<file path="src/rtl/alu_writeback.sv">
// ALU write-back stage: FIFO-buffered ALU results drained into the register-file write port and status register.
// Optional build macro WB_STATUS_STICKY_EN: sticky status flags plus a status_clr input.
module alu_writeback #(
  parameter int DEPTH = 4,
  parameter int AW    = 4,
  parameter int DW    = 8
) (
  input  logic                     clk,
  input  logic                     rst_n,
`ifdef WB_STATUS_STICKY_EN
  input  logic                     status_clr,
`endif
  input  logic                     in_valid,
  output logic                     in_ready,
  input  logic [3:0]               in_op,
  input  logic [AW-1:0]            in_rd,
  input  logic [DW-1:0]            in_result,
  input  logic [3:0]               in_status,
  input  logic                     wr_stall,
  output logic                     wr_en,
  output logic [AW-1:0]            wr_addr,
  output logic [DW-1:0]            wr_data,
  output logic [3:0]               status_q,
  output logic                     illegal_op,
  output logic [$clog2(DEPTH):0]   fifo_count
);

  localparam int PW = $clog2(DEPTH);
  localparam int CW = PW + 1;
  localparam int EW = 4 + AW + DW + 4;
  localparam logic [CW-1:0] DEPTH_C = CW'(DEPTH);

  // Handshake: an entry transfers on a rising edge where in_valid && in_ready;
  // in_ready depends only on the pre-edge count, so a pop never frees a slot for the same edge.
  logic [EW-1:0]   mem_q [DEPTH];
  logic [PW-1:0]   wptr_q, wptr_d;
  logic [PW-1:0]   rptr_q, rptr_d;
  logic [CW-1:0]   count_q, count_d;
  logic            wr_en_q, illegal_q;
  logic [AW-1:0]   wr_addr_q;
  logic [DW-1:0]   wr_data_q;
  logic [3:0]      status_d;

  logic            push_w, pop_w;
  logic [EW-1:0]   head_w;
  logic [3:0]      h_op, h_status;
  logic [AW-1:0]   h_rd;
  logic [DW-1:0]   h_result;
  logic            dec_wr, dec_st, dec_ill;

  assign in_ready   = rst_n && (count_q < DEPTH_C);
  assign push_w     = in_valid && in_ready;
  assign pop_w      = (count_q != '0) && !wr_stall;
  assign head_w     = mem_q[rptr_q];
  assign {h_op, h_rd, h_result, h_status} = head_w;

  assign wr_en      = wr_en_q;
  assign wr_addr    = wr_addr_q;
  assign wr_data    = wr_data_q;
  assign illegal_op = illegal_q;
  assign fifo_count = count_q;

  // Op classes: result-only, result+status, status-only (parity), and undefined.
  always_comb begin
    dec_wr  = 1'b0;
    dec_st  = 1'b0;
    dec_ill = 1'b0;
    case (h_op)
      4'b0000, 4'b1010, 4'b1000: dec_wr = 1'b1;
      4'b1011, 4'b1100, 4'b1101,
      4'b1110, 4'b1111, 4'b0111: begin
        dec_wr = 1'b1;
        dec_st = 1'b1;
      end
      4'b1001: dec_st = 1'b1;
      default: dec_ill = 1'b1;
    endcase
  end

  always_comb begin
    status_d = status_q;
    if (pop_w && dec_st) begin
`ifdef WB_STATUS_STICKY_EN
      status_d = status_q | h_status;
`else
      status_d = h_status;
`endif
    end
`ifdef WB_STATUS_STICKY_EN
    if (status_clr) status_d = 4'b0000;
`endif
  end

  always_comb begin
    wptr_d  = push_w ? wptr_q + PW'(1) : wptr_q;
    rptr_d  = pop_w  ? rptr_q + PW'(1) : rptr_q;
    count_d = count_q;
    case ({push_w, pop_w})
      2'b10:   count_d = count_q + CW'(1);
      2'b01:   count_d = count_q - CW'(1);
      default: count_d = count_q;
    endcase
  end

  // Storage needs no reset: occupancy is governed entirely by the pointers and count.
  always_ff @(posedge clk) begin
    if (push_w) mem_q[wptr_q] <= {in_op, in_rd, in_result, in_status};
  end

  always_ff @(posedge clk) begin
    if (!rst_n) begin
      wptr_q    <= '0;
      rptr_q    <= '0;
      count_q   <= '0;
      wr_en_q   <= 1'b0;
      illegal_q <= 1'b0;
      wr_addr_q <= '0;
      wr_data_q <= '0;
      status_q  <= 4'b0000;
    end else begin
      wptr_q    <= wptr_d;
      rptr_q    <= rptr_d;
      count_q   <= count_d;
      wr_en_q   <= pop_w && dec_wr;
      illegal_q <= pop_w && dec_ill;
      if (pop_w && dec_wr) begin
        wr_addr_q <= h_rd;
        wr_data_q <= h_result;
      end
      status_q  <= status_d;
    end
  end

endmodule

</file>
<file path="config.mk">
export PLATFORM = asap7
export DESIGN_NAME = alu_writeback
export DESIGN_NICKNAME = d
export VERILOG_FILES = /design/src/rtl/alu_writeback.sv
export SDC_FILE = /design/constraint.sdc
export NUM_CORES = 1
export LEC_CHECK = 0
export ABC_AREA = 1
export BUFFER_PORTS_ARGS = -buffer_cell BUFx2_ASAP7_75t_R
export CORE_MARGIN = 1.2
export CORE_UTILIZATION = 60
export CORNER = TC
export CTS_BUF_LIST = BUFx8_ASAP7_75t_R
export DETAILED_ROUTE_END_ITERATION = 6
export GPL_TIMING_DRIVEN = 0
export PLACE_DENSITY = 0.81
export RECOVER_POWER = 50
export SLEW_MARGIN = 20
export SYNTH_ARGS = -nofsm -noshare
export SYNTH_HDL_FRONTEND = slang
export SYNTH_SLANG_ARGS = --single-unit
</file>
<file path="constraint.sdc">
# times in ps, capacitances in fF
create_clock -name clk -period 470 [get_ports clk]
set_clock_uncertainty 5 [all_clocks]
set_input_delay 94 -clock clk [delete_from_list [all_inputs] [get_ports clk]]
set_output_delay 94 -clock clk [all_outputs]
set_load 1 [all_outputs]
</file>
==> summary.md, run 1 <==
| Metric | Value |
|---|---|
| Max_cap viols | `0` |
| Initial drt markers | `76` |
| Hold endpoint | `mem_q[2][3]$_DFFE_PP_` |
| Overall routed net length | `between 1000 and 1500 µm` |
| Final ANT Viol Nets | `0` |
| Layout Utilization | `a little over two thirds` |
| M2 global-route usage | `between 20% and 30%` |
| CTS Hold Bufs | `0` |
| Die Footprint | `roughly 180 µm²` |
| GPL Wtd Cong | `approximately 0.58` |
| CTS H-tree lvls | `3` |
| I/O Buffers | `44` |
| CP endpoint kind | `register` |
| Finished Layout Cells | `approximately 670` |
| Max VDD drop | `7014 µV` |
| Row Count | `39` |
| Max Buffers Root-to-Sink | `2` |
| Commonest non-fill, non-tap cell in the layout | `DFFHQNx1` |
| Top Ports | `between 40 and 50` |
| CORE AREA | `113.7 µm²` |
| Dpl hpwl | `938.9 µm` |
| Length of routed M4 wiring | `128 µm` |
| Slew headroom | `74.71%` |
| WL M3 | `642 µm` |
| Final Cycle Share | `about three quarters` |
| Crit Path Category | `reg2reg` |
| Vias | `~4600` |
| GRT Total Usage | `around a tenth` |
| Global-route wire length before repair | `roughly 2100 µm` |
| Inserted Diodes | `0` |
| CP max stage delay | `~81 ps` |
| Finished Cell Area | `roughly 79 µm²` |
| Vias/cell | `6.874` |
| Hold depth | `2` |
| Post-synthesis sequential area ratio | `a little over two fifths` |
| Grt M4 use | `2.950%` |
| Die width | `~13 µm` |
| CTS tree | `built` |
| Synthesized net count | `558` |
| Commonest cells after routing, fill and taps aside | `107 x DFFHQNx1, 104 x NOR2x1, 80 x AO21x1` |
| Total setup buffers inserted after CTS | `0` |
| CP cell instances | `INVx4 > BUFx12f > NOR2x1 > NOR2x1 > NOR2x2 > NAND3x2 > INVx2 > OAI21x1 > BUFx6f > OAI21x1 > NOR2x2` |
| Flop2flop setup slack | `125 ps` |
| Leakage | `66.55 nW` |
| CP arrival | `about 380 ps` |
| Synth warn | `1` |
| Fmax | `approximately 2900 MHz` |
| CP Launch Type | `register` |
| Setup violations, final | `0` |
| Final min period | `344.8 ps` |
| Clock slew at reported path FFs | `~22 ps` |
| DRC | `0` |
| Largest net degree at the start of global routing | `19` |
| Worst-margin pin slew | `about 81 ps` |
| GRT overflow | `0` |
| Placed Cells | `approximately 660` |
| GR Layer Usage M3 | `a little under a fifth` |
| Layout cell share with drive strength beyond 1 | `24.41%` |
| Clk sinks | `around 110` |
| Num CTS Buffers | `9` |
| Final worst slack | `roughly 130 ps` |
| Post_cts resized | `0` |
| Cell area after synthesis | `a little over 70 µm²` |
| Synth cell types | `28` |
| Ys async rst share | `0%` |
| Cells after synthesis | `approximately 530` |
| Synth Register Bits | `~110` |
| Fin. Hold Viols | `0` |
| Crit-path slowest cell | `DFFHQNx1` |
| Wire length per cell | `1.966 µm` |
| Final TNS setup | `0 ps` |
| Layout fillers | `roughly 560` |
| Critical Path RT | `roughly 510 ps` |
| Status | `completed` |
| RSZ-0062 raised after global routing | `false` |
| Worst skew pair latency | `56 ps` |
| Slew Viols, Final | `0` |
| Ys flop type | `DFFHQNx1` |
| Worst Hold Class | `in2reg` |
| Initial core utilization | `around 63%` |
| Die Y | `between 10 and 15 µm` |
| Pre-CTS setup slack | `about 130 ps` |
| Hold_sp | `in_status[3]` |
| Syn avg cell area | `0.1334 µm²` |
| Synth-to-Final Area Change | `11.26%` |
| Placement Cell Area | `76.69 µm²` |
| WL M2 | `roughly 500 µm` |
| Min Hold Slack | `around 55 ps` |
| Pwr/cell area | `11380 mW/mm²` |
| R2r worst-path depth | `11` |
| Pre-Repair DR Iteration Count | `3` |
| Crit path max fanout | `10` |
| R2r endpoint | `wr_addr[1]$_SDFFE_PN0P_` |
| Root buffer cell | `BUFx8` |
| Final Net Count | `roughly 610` |
| GR peak layer | `M2` |
| Total chip power | `0.9020 mW` |
| Vias in the first global route | `approximately 4300` |
-- power by group --
part	total (mW)	switching (mW)	internal [mW]
sequential	0.445	0.0580	0.386
combinational	0.275	0.132	0.144
clock	0.182	0.0957	0.0863
-- kinds of logic after synthesis --
group                  synth area share (%)
AOI/OAI and AO/OA                     21.68
buffers and inverters                 6.163
DFF                                   43.82
and+or+nand+nor                       28.34
-- synth_stat cells (3+ instances only) --
library cell	number	area share (%)
BUFx3	4	0.49
AND3x1	8	0.98
BUFx6f	3	0.61
AOI21x1	21	3.4
BUFx2	23	2.4
AND2x4	7	1.4
INVx1	27	1.7
OA21x2	7	1.0
AO32x1	16	2.6
NOR2x2	17	3.5
OAI21x1	26	4.3
DFFHQNx1	107	44
AND2x2	13	1.6
AO21x1	80	9.8
NAND2x1	57	7.0
NOR2x1	104	13
-- cell type report --
type	count	area, µm²	share of cell area (%)
Timing Repair Buffer	44	3.208	4.049
Multi-Input combinational cell	364	35.50	44.81
Sequential cell	107	31.20	39.38
Inverter	30	1.429	1.803
Tap cell	78	2.274	2.871
Buffer	33	2.960	3.736
Clock buffer	11	1.925	2.429
Clock inverter	5	0.7290	0.9201
-- worst max-delay path by stage --
stage                        start                      end  slack, ps  cells after the start
after floorplan              rst_n    mem_q[3][0]$_DFFE_PP_        162                      8
after global placement    register  wr_addr[2]$_SDFFE_PN0P_        131                     11
after detailed placement  register  wr_addr[1]$_SDFFE_PN0P_        129                     11
after CTS                 register  wr_addr[2]$_SDFFE_PN0P_        129                     11
after global routing      register  wr_addr[2]$_SDFFE_PN0P_        111                     11
final                     register  wr_addr[1]$_SDFFE_PN0P_        125                     11
-- registers in the layout, summed over array words and instances, names as in the netlist, named ones only --
name        cells
status_q        4
wr_addr         4
wr_data         8
fifo_count      3
wr_en           1
rptr_q          2
illegal_op      1
wptr_q          2
mem_q          80
-- critical path: cells and delay by family, from the launching register on --
kind | cells | cell delay [ps]
AOI/OAI and AO/OA | 2 | 54
DFF | 1 | 81
buffers and inverters | 4 | 96
and+or+nand+nor | 5 | 84
-- layer usage --
metal / share of wire (%) / up-vias
M6: 0 / 0
M4: 9.7 / 39
M7: 0 / -
M5: 3.1 / 0
M1: - / 1850
M3: 49 / 265
M2: 39 / 2465
Note: power is estimated with default switching activity, not from simulation.
==> run 2: changes to the inputs <==
Clock period 470 ps to 320 ps, I/O delays scaled along.
==> run 2 against run 1 <==
  * Power is 49% higher
  * Worst setup slack worse by 120 ps
  * Register-to-register slack worse by 120 ps
  * Combinational power is 54% higher
  * Hold slack worse by 29 ps
  * First-iteration DRC count is 11% lower
  * Clock-buffer cell count stayed put
  * Critical endpoint unchanged
==> summary.md, run 2 (synthesized netlist as in run 1, its figures left out) <==
| Metric | Value |
|---|---|
| CP cell instances | `INVx4 > BUFx12f > NOR2x2 > NOR2x2 > NOR2x2 > OAI21x1 > OAI21x1 > OAI21x1 > BUFx6f > BUFx6f > OAI21x1 > NOR2x2` |
| CP Launch Type | `register` |
| Dpl hpwl | `between 900 and 1000 µm` |
| Layout fillers | `approximately 570` |
| Fin. Hold Viols | `0` |
| Placement Cell Area | `around 77 µm²` |
| Biggest register | `mem_q` |
| Setup violations, final | `0` |
| Vias/cell | `about 7` |
| Die Y | `about 13 µm` |
| CP endpoint kind | `register` |
| Crit path max fanout | `7` |
| Placed Cells | `roughly 660` |
| Die Footprint | `approximately 180 µm²` |
| Final min period | `approximately 310 ps` |
| RSZ-0062 raised after global routing | `true` |
| Commonest non-fill, non-tap cell in the layout | `DFFHQNx1` |
| Status | `completed` |
| CP delay by family, top | `buffers and inverters` |
| Max Buffers Root-to-Sink | `2` |
| Fmax | `~3200 MHz` |
| Global-route wire length before repair | `2134 µm` |
| DRC | `0` |
| Largest net degree at the start of global routing | `19` |
| CORE AREA | `~110 µm²` |
| Final TNS setup | `0 ps` |
| Flip-flop count of the largest register after layout | `80` |
| Inserted Diodes | `0` |
| Vias | `4714` |
| Vias in the first global route | `4328` |
| Max VDD drop | `approximately 10000 µV` |
| Crit-path slowest cell | `DFFHQNx2` |
| I/O Buffers | `44` |
| Final Cycle Share | `97.41%` |
| Root buffer cell | `BUFx8` |
| Pre-Repair DR Iteration Count | `3` |
| Critical Path RT | `358 ps` |
| Finished Cell Area | `roughly 80 µm²` |
| Clk sinks | `about 110` |
| Total chip power | `around 1.3 mW` |
| CTS H-tree lvls | `3` |
| Worst Hold Class | `in2reg` |
| CTS Hold Bufs | `0` |
| Finished Layout Cells | `between 600 and 700` |
| Layout cell share with drive strength beyond 1 | `26.12%` |
| Min Hold Slack | `roughly 26 ps` |
| Initial core utilization | `between 60% and 70%` |
| Wire length per cell | `around 2 µm` |
| CP arrival | `about 350 ps` |
| Slew headroom | `approximately 76%` |
| Crit Path Category | `reg2reg` |
| CTS tree | `built` |
| Overall routed net length | `~1400 µm` |
| Final Net Count | `~620` |
| Leakage | `69.07 nW` |
| Pwr/cell area | `~17000 mW/mm²` |
| GPL Wtd Cong | `0.5809` |
| Buf/Inv on CP | `4` |
| GRT Total Usage | `about a tenth` |
| Clock slew at reported path FFs | `21 ps` |
| Initial drt markers | `between 60 and 70` |
| Worst-margin pin slew | `78.36 ps` |
| Top Ports | `46` |
| Synth-to-Final Area Change | `13.08%` |
| Max_cap viols | `0` |
| Die width | `13.29 µm` |
| Row Count | `39` |
| GRT overflow | `0` |
| Commonest cells after routing, fill and taps aside | `106 x DFFHQNx1, 104 x NOR2x1, 80 x AO21x1` |
| Final ANT Viol Nets | `0` |
| Slew Viols, Final | `0` |
| Num CTS Buffers | `9` |
| Worst skew pair latency | `56 ps` |
| CP max stage delay | `around 76 ps` |
[run 2: cell types whose count changed in the layout (fill, tap and decap cells not counted)]
| cell | previous run | this run |
|---|---|---|
| DFFHQNx1 | 107 | 106 |
| AND3x1 | 9 | 8 |
| BUFx4f | 1 | 0 |
| BUFx3 | 4 | 12 |
| AND3x4 | 0 | 1 |
| DFFHQNx2 | 0 | 1 |
| BUFx6f | 3 | 7 |
[run 2: area by class of cell]
cell class / count / area, µm² / area share, %
sequential: 107 / 31.22 / 38.77
tap: 78 / 2.274 / 2.825
timing repair buffer: 55 / 4.345 / 5.396
buffer: 33 / 2.989 / 3.712
multi-input combinational: 364 / 35.62 / 44.23
clock inverter: 5 / 0.7290 / 0.9053
inverter: 30 / 1.429 / 1.774
clock buffer: 11 / 1.925 / 2.390
[run 2: final timing paths]
path | startpoint | end | slack (ps) | cells past startpoint
min | in_result[0] | mem_q[2][4]$_DFFE_PP_ | 26 | 2
min reg2reg | rptr_q[1]$_SDFFE_PN0P_ | rptr_q[1]$_SDFFE_PN0P_ | 63 | 2
max reg2reg | register | wr_addr[1]$_SDFFE_PN0P_ | 8 | 12
max | register | wr_addr[1]$_SDFFE_PN0P_ | 8 | 12
[run 2: through the flow]
| step | worst slack, ps | util (%) |
|---|---|---|
| floorplan | 13.66 | - |
| global placement | -18.53 | 67.44 |
| detailed placement | -20.66 | 67.44 |
| CTS | 3.930 | 70.01 |
| global route | -3.336 | 70.81 |
| finish | 8.279 | 70.81 |
[run 2: worst reg2reg max path: stages, from the launching register on]
cell	delay [ps]
DFFHQNx2	76
INVx4	22
BUFx12f	23
NOR2x2	12
NOR2x2	18
NOR2x2	17
OAI21x1	19
OAI21x1	15
OAI21x1	16
BUFx6f	23
BUFx6f	24
OAI21x1	16
NOR2x2	12
[run 2: repair_timing]
item	CTS	global route
endpoints found under the setup margin	12	12
resized for setup	1	6
gates cloned	0	2
pin swaps	1	5
setup buffers	3	6
[run 2: routing by layer]
metal | vias to the layer above | routed length [µm] | GRT usage [%]
M4 | 40 | 130 | 3.017
M2 | 2536 | 518 | 21.27
M3 | 266 | 664 | 18.76
M1 | 1872 | - | -
M6 | 0 | 0 | 0
M5 | 0 | 40 | 2.715
M7 | - | 0 | 0
[run 2: power by group]
group          internal [mW]  switching, mW
sequential             0.568         0.0850
combinational          0.225          0.198
clock                  0.127          0.142
==> run 3: changes to the inputs <==
Settings changed: BUFFER_PORTS_ARGS -buffer_cell BUFx2_ASAP7_75t_R to -buffer_cell BUFx4_ASAP7_75t_R, GPL_TIMING_DRIVEN 0 to 1.
==> run 3 against run 2 <==
  * Critical path depth fell by 2
  * Largest power group unchanged
  * Register-to-register slack improved by 6 ps
  * Final area fell by 2.2%
  * Non-clock buffer count fell by 29
  * Hold slack improved by 4.6 ps
==> summary.md, run 3 (synthesized netlist as in run 1, its figures left out) <==
| Metric | Value |
|---|---|
| Dpl hpwl | `~760 µm` |
| Num CTS Buffers | `9` |
| Buf/Inv on CP | `3` |
| R2r endpoint | `wr_addr[2]$_SDFFE_PN0P_` |
| RSZ-0062 raised after global routing | `false` |
| Critical Path RT | `approximately 370 ps` |
| Flop2flop setup slack | `between 10 and 15 ps` |
| Final worst slack | `14.55 ps` |
| Logic pwr share | `just over 30%` |
| Die Footprint | `approximately 180 µm²` |
| Layout Utilization | `between 60% and 70%` |
| Synth-to-Final Area Change | `10.54%` |
| GRT Total Usage | `a little over 8%` |
| Flip-flop count of the largest register after layout | `80` |
| Row Count | `39` |
| Overall routed net length | `roughly 1100 µm` |
| Max Buffers Root-to-Sink | `2` |
| Switching share of total power | `approximately 31%` |
| Commonest non-fill, non-tap cell in the layout | `DFFHQNx1` |
| Slew headroom | `a little under three fifths` |
| Root buffer cell | `BUFx8` |
| Worst-margin pin slew | `between 100 and 150 ps` |
| Final Cycle Share | `95.45%` |
| Wire length per cell | `1.745 µm` |
| Slew Viols, Final | `0` |
| Pwr/cell area | `around 17000 mW/mm²` |
| Clk pwr share | `~19%` |
| Hold depth | `2` |
| Final min period | `approximately 310 ps` |
| Biggest register | `mem_q` |
| Final TNS setup | `0 ps` |
| CORE AREA | `around 110 µm²` |
| WL M3 | `about 570 µm` |
| Final ANT Viol Nets | `0` |
| Seq pwr share | `about half` |
| Vias in the first global route | `roughly 4200` |
| CP cell instances | `BUFx3 > OAI21x1 > NOR2x1 > NOR2x2 > NAND3x2 > INVx2 > OAI21x1 > BUFx3 > AND2x2 > NOR2x2` |
| Fmax | `3274 MHz` |
| CP Launch Type | `register` |
| R2r worst-path depth | `10` |
| Layout fillers | `a little over 600` |
| CP arrival | `between 300 and 400 ps` |
| Max_cap viols | `0` |
| Commonest cells after routing, fill and taps aside | `106 x DFFHQNx1, 104 x NOR2x1, 80 x AO21x1` |
| Die width | `~13 µm` |
| Initial drt markers | `68` |
| CTS Hold Bufs | `0` |
| Total setup buffers inserted after CTS | `0` |
| Status | `completed` |
| Hold_sp | `in_result[1]` |
| Vias | `between 4000 and 5000` |
| Global-route wire length before repair | `about 1900 µm` |
| Initial core utilization | `62.62%` |
| Clock slew at reported path FFs | `slightly above 20 ps` |
| CTS H-tree lvls | `3` |
| Worst skew pair latency | `about 57 ps` |
| DRC | `0` |
| Top Ports | `46` |
| Clk sinks | `~110` |
| Max VDD drop | `~9400 µV` |
| Die Y | `roughly 13 µm` |
| Crit path max fanout | `11` |
| Int Power | `about 0.90 mW` |
| Post_cts resized | `0` |
| Length of routed M4 wiring | `around 78 µm` |
| WP depth | `10` |
| CP delay by family, top | `simple AND/OR/NAND/NOR gates` |
| CP max stage delay | `approximately 74 ps` |
| Vias/cell | `between 6 and 7` |
| Largest net degree at the start of global routing | `42` |
| Crit-path slowest cell | `DFFHQNx1` |
| GRT overflow | `0` |
| Pre-CTS setup slack | `about 16 ps` |
| Sw Pwr | `between 0.4 and 0.5 mW` |
| CTS tree | `built` |
| Pre-Repair DR Iteration Count | `4` |
| Leakage | `~67 nW` |
| CP endpoint kind | `register` |
| Fin. Hold Viols | `0` |
| Setup violations, final | `0` |
| Final Net Count | `roughly 600` |
| Layout cell share with drive strength beyond 1 | `22.05%` |
| Crit Path Category | `reg2reg` |
| GPL Wtd Cong | `between 0.5 and 0.6` |
| WL M2 | `between 400 and 500 µm` |
| I/O Buffers | `45` |
| Worst Hold Class | `in2reg` |
| Hold endpoint | `mem_q[1][5]$_DFFE_PP_` |
| Inserted Diodes | `0` |
[run 3: final cells by class]
type | instances | area (µm²) | area share [%]
multi-input combinational | 364 | 35.50 | 45.10
sequential | 107 | 31.22 | 39.66
timing repair buffer | 59 | 6.051 | 7.687
tap | 78 | 2.274 | 2.889
clock buffer | 10 | 1.750 | 2.223
inverter | 30 | 1.429 | 1.815
clock inverter | 6 | 0.4957 | 0.6297
[run 3: routing by layer]
metal / part of all wire, % / vias up / track usage (%)
M1: - / 1814 / -
M2: 41 / 2344 / 17.86
M3: 50 / 172 / 16.91
M4: 6.8 / 36 / 3.350
M5: 2.7 / 0 / 2.076
M6: 0 / 0 / 0
M7: 0 / - / 0
[run 3: worst max-delay path by stage]
stage	startpoint	to	slack (ps)
final	register	wr_addr[2]$_SDFFE_PN0P_	15
after global placement	register	status_q[1]$_SDFFE_PN0P_	21
after CTS	register	wr_addr[2]$_SDFFE_PN0P_	16
after global routing	register	wr_addr[1]$_SDFFE_PN0P_	4
after detailed placement	register	wr_addr[1]$_SDFFE_PN0P_	16
after floorplan	register	wr_addr[3]$_SDFFE_PN0P_	14
[run 3: power by group through the flow]
| stage | clock (mW) | combinational, mW | sequential (mW) |
|---|---|---|---|
| floorplan | 0 | 0.352 | 0.661 |
| global placement | 0 | 0.398 | 0.669 |
| detailed placement | 0 | 0.404 | 0.669 |
| CTS | 0.255 | 0.405 | 0.654 |
| global route | 0.266 | 0.423 | 0.660 |
| finish | 0.252 | 0.402 | 0.653 |
[run 3: metrics by stage]
stage	power (mW)	instances	instance area, µm²	hold slack (ps)
6_report	1.307	654	78.72	31.07
5_1_grt	1.349	654	78.72	29.23
4_1_cts	1.315	654	78.95	30.90
3_5_place_dp	1.072	638	76.71	63.07
3_3_place_gp	1.067	638	76.71	61.27
2_1_floorplan	1.013	534	71.21	59.26
